==> src/rtl/r16_pkg.sv <==
// Shared types, widths and the bank-mapping digit sum for the radix-16 NTT
// schedulers and address generator.
package r16_pkg;

    typedef enum logic [1:0] {
        IDLE  = 2'd0,
        RUN   = 2'd1,
        DRAIN = 2'd2,
        DONE  = 2'd3
    } r16_sched_state_e;

    localparam int R16_LANES   = 16;
    localparam int R16_BANK_W  = 4;
    localparam int R16_STAGE_W = 2;
    localparam int R16_DRAIN_W = 6;

    // Base-16 digit sum wraps mod 16, which is exactly the bank number.
    function automatic logic [3:0] r16_digit_sum(input logic [15:0] idx);
        r16_digit_sum = idx[3:0] + idx[7:4] + idx[11:8] + idx[15:12];
    endfunction

endpackage

==> src/rtl/r16_addr_gen.sv <==
// Combinational (stage, group) to per-lane bank/in-bank address and twiddle
// base for one radix-16 butterfly issue.
module r16_addr_gen
    import r16_pkg::*;
#(
    parameter int LOG_N = 12
) (
    input  logic [R16_STAGE_W-1:0]            stage,
    input  logic [LOG_N-5:0]                  group,
    output logic [R16_LANES*(LOG_N-4)-1:0]    ma,
    output logic [R16_LANES*R16_BANK_W-1:0]   bn,
    output logic [LOG_N-5:0]                  tw_base
);

    localparam int GW = LOG_N - 4;

    logic [4:0]       sh_s;
    logic [4:0]       tw_sh_s;
    logic [LOG_N-1:0] t_s;
    logic [LOG_N-1:0] g_ext_s;
    logic [LOG_N-1:0] lo_s;
    logic [LOG_N-1:0] hi_s;
    logic [LOG_N-1:0] idx_s;

    // T = 16^s is a power of two, so divide/modulo/multiply by T become shifts and masks.
    always_comb begin
        ma      = {(R16_LANES*GW){1'b0}};
        bn      = {(R16_LANES*R16_BANK_W){1'b0}};
        idx_s   = {LOG_N{1'b0}};
        sh_s    = {1'b0, stage, 2'b00};
        tw_sh_s = 5'(GW) - sh_s;
        t_s     = LOG_N'(1) << sh_s;
        g_ext_s = LOG_N'(group);
        lo_s    = g_ext_s & (t_s - LOG_N'(1));
        hi_s    = (g_ext_s >> sh_s) << (sh_s + 5'd4);
        tw_base = lo_s[GW-1:0] << tw_sh_s;
        for (int j = 0; j < R16_LANES; j++) begin
            idx_s = hi_s + lo_s + (LOG_N'(j) << sh_s);
            ma[j*GW +: GW]                 = idx_s[LOG_N-1:4];
            bn[j*R16_BANK_W +: R16_BANK_W] = r16_digit_sum(16'(idx_s));
        end
    end

endmodule

==> src/rtl/r16_ntt_sched.sv <==
// Stage/group scheduler for the radix-16 NTT datapath: issues conflict-free
// lane addresses per group and drains the butterfly pipeline between stages.
module r16_ntt_sched
    import r16_pkg::*;
#(
    parameter int LOG_N  = 12,
    parameter int BU_LAT = 8
) (
    input  logic                               clk,
    input  logic                               rst,
    input  logic                               start,
    input  logic                               stall,
    output logic                               busy,
    output logic                               issue_valid,
    output logic [R16_STAGE_W-1:0]             stage_idx,
    output logic [LOG_N-5:0]                   group_idx,
    output logic [R16_LANES*(LOG_N-4)-1:0]     ma_idx,
    output logic [R16_LANES*R16_BANK_W-1:0]    bn_idx,
    output logic [LOG_N-5:0]                   tw_base,
    output logic                               ntt_done
);

    localparam int GW = LOG_N - 4;
    localparam logic [GW-1:0]             G_LAST     = {GW{1'b1}};
    localparam logic [R16_STAGE_W-1:0]    S_LAST     = R16_STAGE_W'(LOG_N/4 - 1);
    localparam logic [R16_DRAIN_W-1:0]    DRAIN_LOAD = R16_DRAIN_W'(BU_LAT + 1);

    r16_sched_state_e              state_r, state_s;
    logic [R16_STAGE_W-1:0]        stage_r, stage_s;
    logic [GW-1:0]                 group_r, group_s;
    logic [R16_DRAIN_W-1:0]        drain_r, drain_s;
    logic                          issue_s;

    logic [R16_LANES*GW-1:0]          ma_s;
    logic [R16_LANES*R16_BANK_W-1:0]  bn_s;
    logic [GW-1:0]                    tw_s;

    logic                             busy_r;
    logic                             issue_valid_r;
    logic                             ntt_done_r;
    logic [R16_STAGE_W-1:0]           stage_idx_r;
    logic [GW-1:0]                    group_idx_r;
    logic [R16_LANES*GW-1:0]          ma_r;
    logic [R16_LANES*R16_BANK_W-1:0]  bn_r;
    logic [GW-1:0]                    tw_r;

    r16_addr_gen #(.LOG_N(LOG_N)) u_addr_gen (
        .stage   (stage_r),
        .group   (group_r),
        .ma      (ma_s),
        .bn      (bn_s),
        .tw_base (tw_s)
    );

    // Next-state, counter and issue-enable logic.
    always_comb begin
        state_s = state_r;
        stage_s = stage_r;
        group_s = group_r;
        drain_s = drain_r;
        issue_s = 1'b0;
        case (state_r)
            IDLE: begin
                if (start) begin
                    state_s = RUN;
                end else begin
                    state_s = IDLE;
                end
            end
            RUN: begin
                if (!stall) begin
                    issue_s = 1'b1;
                    if (group_r == G_LAST) begin
                        state_s = DRAIN;
                        group_s = {GW{1'b0}};
                        drain_s = DRAIN_LOAD;
                    end else begin
                        group_s = group_r + GW'(1);
                    end
                end else begin
                    state_s = RUN;
                end
            end
            DRAIN: begin
                // Leaving on the count of 1 gives exactly BU_LAT+1 cycles in DRAIN.
                if (drain_r == R16_DRAIN_W'(1)) begin
                    drain_s = {R16_DRAIN_W{1'b0}};
                    if (stage_r == S_LAST) begin
                        state_s = DONE;
                        stage_s = {R16_STAGE_W{1'b0}};
                    end else begin
                        state_s = RUN;
                        stage_s = stage_r + R16_STAGE_W'(1);
                    end
                end else begin
                    drain_s = drain_r - R16_DRAIN_W'(1);
                end
            end
            DONE: begin
                state_s = IDLE;
                stage_s = {R16_STAGE_W{1'b0}};
                group_s = {GW{1'b0}};
                drain_s = {R16_DRAIN_W{1'b0}};
            end
            default: begin
                state_s = IDLE;
                stage_s = {R16_STAGE_W{1'b0}};
                group_s = {GW{1'b0}};
                drain_s = {R16_DRAIN_W{1'b0}};
            end
        endcase
    end

    // FSM state and stage/group/drain counters.
    always_ff @(posedge clk or posedge rst) begin
        if (rst) begin
            state_r <= IDLE;
            stage_r <= {R16_STAGE_W{1'b0}};
            group_r <= {GW{1'b0}};
            drain_r <= {R16_DRAIN_W{1'b0}};
        end else begin
            state_r <= state_s;
            stage_r <= stage_s;
            group_r <= group_s;
            drain_r <= drain_s;
        end
    end

    // Registered outputs; issue fields hold their last value when not issuing.
    always_ff @(posedge clk or posedge rst) begin
        if (rst) begin
            busy_r        <= 1'b0;
            issue_valid_r <= 1'b0;
            ntt_done_r    <= 1'b0;
            stage_idx_r   <= {R16_STAGE_W{1'b0}};
            group_idx_r   <= {GW{1'b0}};
            ma_r          <= {(R16_LANES*GW){1'b0}};
            bn_r          <= {(R16_LANES*R16_BANK_W){1'b0}};
            tw_r          <= {GW{1'b0}};
        end else begin
            busy_r        <= (state_r != IDLE) || (state_s != IDLE);
            ntt_done_r    <= (state_r == DONE);
            issue_valid_r <= issue_s;
            if (issue_s) begin
                stage_idx_r <= stage_r;
                group_idx_r <= group_r;
                ma_r        <= ma_s;
                bn_r        <= bn_s;
                tw_r        <= tw_s;
            end else begin
                stage_idx_r <= stage_idx_r;
                group_idx_r <= group_idx_r;
                ma_r        <= ma_r;
                bn_r        <= bn_r;
                tw_r        <= tw_r;
            end
        end
    end

    assign busy        = busy_r;
    assign issue_valid = issue_valid_r;
    assign ntt_done    = ntt_done_r;
    assign stage_idx   = stage_idx_r;
    assign group_idx   = group_idx_r;
    assign ma_idx      = ma_r;
    assign bn_idx      = bn_r;
    assign tw_base     = tw_r;

endmodule

==> config.mk <==
export PLATFORM = ihp-sg13g2
export DESIGN_NAME = r16_ntt_sched
export DESIGN_NICKNAME = d
export VERILOG_FILES = /design/src/rtl/r16_pkg.sv /design/src/rtl/r16_addr_gen.sv /design/src/rtl/r16_ntt_sched.sv
export SDC_FILE = /design/constraint.sdc
export NUM_CORES = 1
export LEC_CHECK = 0
export BUFFER_PORTS_ARGS = -buffer_cell sg13g2_buf_1
export CORE_ASPECT_RATIO = 2
export CORE_MARGIN = 20
export CORE_UTILIZATION = 35
export CTS_CLUSTER_SIZE = 6
export DETAILED_ROUTE_END_ITERATION = 10
export PLACE_DENSITY = 0.57
export SKIP_CTS_REPAIR_TIMING = 1
export SYNTH_ARGS = -nofsm -noshare
export SYNTH_HDL_FRONTEND = slang
export SYNTH_HIERARCHICAL = 1
export SYNTH_SLANG_ARGS = --single-unit
==> constraint.sdc <==
create_clock -name clk -period 7.24 [get_ports clk]
set_clock_uncertainty 0.05 [all_clocks]
set_input_delay 1.448 -clock clk [delete_from_list [all_inputs] [get_ports clk]]
set_output_delay 1.448 -clock clk [all_outputs]
set_load 0.01 [all_outputs]
Yosys cells after proc, flatten, opt, wreduce, memory -nomap -nowiden. Cells that the tools add are included. Widths: inputs -> output; s select.

Bits in registers: 231. Word-level logic and storage cells: 124. Output and inout port bits: 213.

Equal/unequal tests: 9. Reductions and logical operators: 10. Shift-type cells: 19. Muxes and demuxes: 18. $add $sub $neg: 55. Bitwise operators: 1.

Operator list (count): $add 12x12->12 (17); $add 4x4->4 (32); $shl 4x4->12 const A (8); $shl 3x4->12 const A (4); $shl 1x4->12 const A (2); $shl 2x4->12 const A (2); $mux 6 (3); $pmux 6 s3 (1); $mux 8 (2); $pmux 8 s2 (1); $and 8x12->12 (1); $mux 2 (6); $shl 12x5->12 (1); $shr 8x4->12 (1); $sub 12x1->12 const B (1); $add 8x1->8 const B (1); $eq 8x8->1 const B (1); $pmux 2 s4 (1); $reduce_bool 2->1 (4); $shl 8x5->8 (1); $eq 2x2->1 const B (3); $eq 6x1->1 const B (1); $ne 2x2->1 const B (3); $sub 6x1->6 const B (1); other kinds (11) (14).

Longest topological paths before layout. Gate-level depths: netlist of the first run.

Depth after elaboration: 7. Depth in mapped cells: 10. Depth with buffers taken out: 7.

Hierarchy. The synthesis of the first run kept the hierarchy.

By module, submodules not included: r16_ntt_sched (area each 17253.1 um^2, sequential area each 11316.4 um^2, cells an instance 579, instances 1); r16_addr_gen (area each 3276.5 um^2, sequential area each 0.0 um^2, cells an instance 354, instances 1).

Worst setup path after synthesis of the first run. No wires, ideal clock.

Path type: in2reg. Start: in stall. End: reg bn_r[0], in the netlist bn_idx[0]. Buffers on the path: 4. Required time: 7067 ps. Slack: 4927 ps. Stages: 7. Data arrival time: 2140 ps. Path through: buf_8 -> nand2b_2 -> nor2_2 -> buf_8 -> buf_16 -> buf_16 -> mux2_1.

Cells in the longest elaborated chain, start to end: 2.

RTL lines: from (decl) (line r16_ntt_sched.sv:12) `input logic stall,`; $mux 1 (line r16_ntt_sched.sv:71) `if (!stall) begin`; $mux 1 (line r16_ntt_sched.sv:62) `case (state_r)`; to (signal assigned) (line r16_ntt_sched.sv:138) `bn_r <= {(R16_LANES*R16_BANK_W){1'b0}};`; to (signal assigned) (line r16_ntt_sched.sv:148) `bn_r <= bn_s;`; to (signal assigned) (line r16_ntt_sched.sv:154) `bn_r <= bn_r;`; to (decl) (line r16_ntt_sched.sv:44) `logic [R16_LANES*R16_BANK_W-1:0] bn_r;`.

No other way between the ends. A chain may end at the register's enable or synchronous reset.

Worst setup path in the final report of the first run.
Start: in stall. End: reg ma_r[26], in the netlist ma_idx[26].

Cells in the longest elaborated chain, start to end: 2.

RTL lines: $mux 1 (line r16_ntt_sched.sv:71); $mux 1 (line r16_ntt_sched.sv:62); to (signal assigned) (line r16_ntt_sched.sv:137) `ma_r <= {(R16_LANES*GW){1'b0}};`; to (signal assigned) (line r16_ntt_sched.sv:147) `ma_r <= ma_s;`; to (signal assigned) (line r16_ntt_sched.sv:153) `ma_r <= ma_r;`; to (decl) (line r16_ntt_sched.sv:43) `logic [R16_LANES*GW-1:0] ma_r;`.

No other way between the ends.

==> flow_summary.json, run 1 <==
{
  "synth.most_common_cell": "dfrbpq_1",
  "route.detailed.drc": 0,
  "seqPwrFrac": 0.544,
  "taps": 0,
  "endpoint_kind": "flop",
  "drtAntennaViolNets": 0,
  "finalSetupViolations": 0,
  "register_area_um2": 11300,
  "start_util": 0.357,
  "die_x_um": 211,
  "crit_fanout": 8,
  "ys_top_cells_by_area": "dfrbpq_1 (55%), mux2_1 (19%), buf_1 (5.6%)",
  "critPathLaunchType": "input pin",
  "multi_input_area_um2": 6530,
  "netlist_area_um2": 20500,
  "clock-sinks": 231,
  "synthFlopType": "dfrbpq_1",
  "synth_cell_types": 36,
  "p_sw_frac": 0.141,
  "finalCriticalPeriod_ps": 3480,
  "cts-root-buf": "buf_16",
  "maxCapViolCount": 0,
  "pre_cts_ws_ps": 3420,
  "comb_power_share": 0.007,
  "numCtsBuffers": 48,
  "wl_per_cell_um": 38.0,
  "ys_seq_area_frac": 0.551,
  "gr-total-overflow": 0,
  "holdCritPathClass": "reg2reg",
  "max-slew-margin-rel": 0.711,
  "drtIter0Drc": 346,
  "vias_per_cell": 6.21,
  "synth_top_area_frac": 0.551,
  "drive_above_1_share": 0.0563,
  "slew_viol_final": 0,
  "rows": 89,
  "track_usage": 0.0697,
  "cts_tree": "done",
  "synth_area_leader_cell": "dfrbpq_1",
  "clk_pin_slew_ps": 20,
  "status": "complete, no violations",
  "grt_pass1_vias": 7404,
  "die-height_um": 383,
  "synth_commonest_cells": "dfrbpq_1 (231), mux2_1 (212), buf_1 (157), o21ai_1 (43), nand2_1 (34)",
  "synth_seq_cells": 231,
  "worst-slew-pin-transition_ps": 724,
  "timing.final.crit_share": 0.481,
  "dieArea_um2": 80800,
  "n_fill_cell": 3486,
  "leakagePower_nw": 2330,
  "grt_setup_unrepaired": "false",
  "cp.required_ps": 7340,
  "antenna_found_initial": 0,
  "drv_fanout": 0,
  "syn_nets": 937,
  "p_int_w": 0.00272,
  "fmax_mhz": 287,
  "power_frac_clock": 0.449,
  "yosysWarnings": 4,
  "p_switching_w": 0.000445,
  "insertion_delay_ps": 270,
  "via_count": 6838,
  "grt_first_pass_wirelength_um": 61200,
  "area_growth_pct": 9.86,
  "h-tree-depth": 3,
  "crit_type": "in2reg",
  "setup_slack_ps": 3760,
  "io_buffers": 216,
  "tns_ps": 0,
  "coreArea_um2": 57500,
  "ios": 217,
  "first_pass_iters": 4,
  "hpwl_um": 32600,
  "finalHoldViolations": 0,
  "netlist_instances": 933,
  "power-per-cell-area_nw_per_um2": 140,
  "syn_avg_cell_area_um2": 22.0,
  "grt_max_degree": 9,
  "final_net_count": 1106,
  "antenna_cells": 0,
  "max-clock-path-buffers": 3,
  "wl_um": 41900,
  "arrival_ps": 3580,
  "gp_congestion": 0.532,
  "ir_worst_vdd_mv": 3.23
}
==> power groups by stage <==
stage | logic, W | registers [W] | clock network [W]
after CTS | 0.0000232 | 0.00172 | 0.00144
after floorplan | 0.0000139 | 0.00175 | 0
after global placement | 0.0000229 | 0.00173 | 0
after detailed placement | 0.0000230 | 0.00173 | 0
final | 0.0000226 | 0.00172 | 0.00142
after global routing | 0.0000254 | 0.00172 | 0.00149
==> state kept, by name, indices dropped and copies added (netlist names) <==
name and count:
tw_base 8, stage_r 2, ma_idx 128, state_r 2
bn_idx 64, issue_valid 1, stage_idx 2, drain_r 6
busy 1, group_idx 8, group_r 8, ntt_done 1
==> worst paths after layout <==
check                                    startpoint                        to  slack, ps  cells past startpoint
max in group asynchronous                       rst    ma_idx[58]$_DFFE_PP0P_       4300                      8
hold reg to reg            group_idx[6]$_DFFE_PP0P_  group_idx[6]$_DFFE_PP0P_        260                      1
setup reg to reg               state_r[0]$_DFF_PP0_    ma_idx[26]$_DFFE_PP0P_       4890                      9
hold / removal             group_idx[6]$_DFFE_PP0P_  group_idx[6]$_DFFE_PP0P_        260                      1
setup / recovery                              stall    ma_idx[26]$_DFFE_PP0P_       3760                     10
min in group asynchronous                       rst    ma_idx[73]$_DFFE_PP0P_       1420                      2
==> worst max-delay path, cell delays in order <==
cell	delay, ps
buf_1	110
nand2b_2	180
nor2_2	180
buf_1	240
buf_1	280
buf_1	250
buf_1	210
buf_1	230
buf_1	240
mux2_1	200
==> metrics by stage <==
stage	utilization	cells	instance area (um2)	hold WS [ps]	total power, W
CTS	0.392	1102	22600	263	0.00318
global placement	0.353	1052	20300	256	0.00176
floorplan	-	933	20500	242	0.00177
finish	0.392	1102	22600	260	0.00317
global route	0.392	1102	22600	267	0.00324
detailed placement	0.353	1052	20300	258	0.00176
==> layout by cell type (no fill, tap or decap), drive strengths merged <==
cell type  instances
a221oi             5
nor4               6
a21o               6
xor2              12
and4               3
and2               8
or4                4
nand3b             2
nand2             36
nand3             11
nor2b             10
or2                5
dfrbpq           231
nand4              2
nand2b            14
xnor2             25
o21ai             43
nor2              24
or3                2
inv               20
mux2             212
a22oi             11
nor3               9
a21oi             27
buf              374
==> logic make-up after synthesis <==
kind of cell    after synthesis  synth area share
flops                       231             0.551
buf+inv                     225             0.131
mux                         212             0.187
simple gates                136            0.0596
compound gates               92            0.0451
xor+xnor                     37            0.0262
==> area by class of cell <==
| type | count | share of cell area |
|---|---|---|
| sequential | 231 | 0.502 |
| clock buffer | 50 | 0.0996 |
| inverter | 20 | 0.00483 |
| multi-input combinational | 477 | 0.290 |
| timing repair buffer | 324 | 0.104 |
==> metal layers <==
layer | track usage | routed length (um) | vias to the layer above
Metal3 | 0.104 | 17800 | 140
Metal5 | 0 | 0 | -
Metal2 | 0.183 | 23000 | 3127
Metal1 | - | - | 3571
Metal4 | 0.000971 | 1070 | 0
Note: power is estimated with default switching activity, not from simulation.
==> run 2, diff against run 1 <==
PLACE_DENSITY = 0.59   (was 0.57)
clock period = 3.2 ns   (was 7.24 ns; I/O delays follow)
==> flow_summary.json, run 2 (synthesized netlist as in run 1, its figures left out) <==
{
  "endpoint_kind": "flop",
  "critPathLaunchType": "input pin",
  "coreArea_um2": 57500,
  "start_util": 0.357,
  "gp_congestion": 0.546,
  "post-route-util": 0.394,
  "hpwl_um": 32900,
  "track_usage": 0.0699,
  "finalHoldViolations": 0,
  "cts-root-buf": "buf_16",
  "comb_power_share": 0.007,
  "global_route.usage.metal4": 0.00119,
  "max-slew-margin-rel": 0.728,
  "wl_per_cell_um": 38.0,
  "grt_setup_unrepaired": "false",
  "holdCritPathClass": "reg2reg",
  "grt_max_degree": 9,
  "route.metal4.wl_um": 1270,
  "busiest_layer": "Metal2",
  "grt_pass1_vias": 7379,
  "ir_worst_vdd_mv": 8.26,
  "final_net_count": 1112,
  "power_frac_clock": 0.447,
  "crit_type": "in2reg",
  "dp_cells": 1058,
  "layout_commonest_cell": "buf_1",
  "slew_viol_final": 0,
  "wl_um": 42100,
  "die-height_um": 383,
  "tns_ps": 0,
  "p_switching_w": 0.000983,
  "first_pass_iters": 5,
  "status": "complete, no violations",
  "p_int_w": 0.00615,
  "instances_no_fill": 1108,
  "layout_common_cells": "buf_1 (320), dfrbpq_1 (231), mux2_1 (212)",
  "max-clock-path-buffers": 3,
  "drive_above_1_share": 0.0659,
  "cp.required_ps": 3290,
  "groute.layer.metal3.usage": 0.104,
  "gr-total-overflow": 0,
  "wirelength_metal2_um": 22900,
  "timing.final.crit_share": 0.579,
  "route.detailed.drc": 0,
  "cts_tree": "done",
  "use_metal2": 0.183,
  "finalCriticalPeriod_ps": 1850,
  "taps": 0,
  "vias_per_cell": 6.24,
  "numCtsBuffers": 48,
  "route.metal3.wl_um": 18000,
  "antenna_cells": 0,
  "arrival_ps": 1950,
  "power-per-cell-area_nw_per_um2": 315,
  "worst-slew-pin-transition_ps": 681,
  "crit_fanout": 8,
  "clock-sinks": 231,
  "fmax_mhz": 540,
  "area_growth_pct": 10.2,
  "leakagePower_nw": 2330,
  "rows": 89,
  "io_buffers": 216,
  "die_x_um": 211,
  "ios": 217,
  "drtIter0Drc": 365,
  "finalSetupViolations": 0,
  "clk_pin_slew_ps": 20,
  "p_sw_frac": 0.138,
  "h-tree-depth": 3,
  "antenna_found_initial": 0,
  "seqPwrFrac": 0.546,
  "maxCapViolCount": 0,
  "drv_fanout": 0,
  "insertion_delay_ps": 270,
  "drtAntennaViolNets": 0,
  "via_count": 6914,
  "grt_first_pass_wirelength_um": 61400,
  "dieArea_um2": 80800,
  "largest_reg_flops": 128
}
==> run 2: changes by cell type in the layout (fill, tap and decap cells not counted) <==
cell | before | now
buf_8 | 1 | 2
inv_2 | 0 | 1
inv_1 | 20 | 19
buf_2 | 0 | 9
buf_1 | 324 | 320
==> run 2: routing by layer <==
metal | vias to the layer above | share of wire
Metal1 | 3590 | -
Metal2 | 3170 | 0.54
Metal3 | 154 | 0.43
Metal4 | 0 | 0.030
Metal5 | - | 0
==> run 2: metrics by stage <==
| step | instance area, um2 | power [W] | hold slack (ps) | setup slack (ps) |
|---|---|---|---|---|
| after floorplan | 20500 | 0.00397 | 242 | 322 |
| after global routing | 22600 | 0.00730 | 269 | 1230 |
| after detailed placement | 20400 | 0.00398 | 258 | 1060 |
| after global placement | 20400 | 0.00398 | 256 | 1090 |
| after CTS | 22600 | 0.00718 | 265 | 1360 |
| final | 22600 | 0.00713 | 261 | 1350 |
==> run 2: path summary, 6_finish.rpt <==
kind	cells after the start	slack [ps]	to	startpoint
setup / recovery	7	1350	ma_idx[87]$_DFFE_PP0P_	stall
hold / removal	1	260	ma_idx[12]$_DFFE_PP0P_	ma_idx[12]$_DFFE_PP0P_
setup reg to reg	9	1400	bn_idx[31]$_DFFE_PP0P_	group_r[1]$_DFFE_PP0P_
hold reg to reg	1	260	ma_idx[12]$_DFFE_PP0P_	ma_idx[12]$_DFFE_PP0P_
max in group asynchronous	6	1680	bn_idx[60]$_DFFE_PP0P_	rst
min in group asynchronous	2	610	ma_idx[102]$_DFFE_PP0P_	rst
==> run 2: area by class of cell <==
class	instances	area [um2]
fill	3437	34900
sequential	231	11300
multi-input combinational	477	6530
timing repair buffer	330	2430
clock buffer	50	2250
inverter	20	111
==> run 2: power groups by stage <==
stage | logic (W) | registers, W | clock network, W
final | 0.0000523 | 0.00390 | 0.00319
after global routing | 0.0000586 | 0.00389 | 0.00335
after CTS | 0.0000542 | 0.00390 | 0.00324
after detailed placement | 0.0000537 | 0.00392 | 0
after global placement | 0.0000529 | 0.00392 | 0
after floorplan | 0.0000313 | 0.00394 | 0
==> run 2: critical path, stage by stage <==
cell and delay (ps):
buf_1 110, nand2b_2 180, nor2_2 220, buf_8 150, buf_1 170, buf_1 250, mux2_1 210
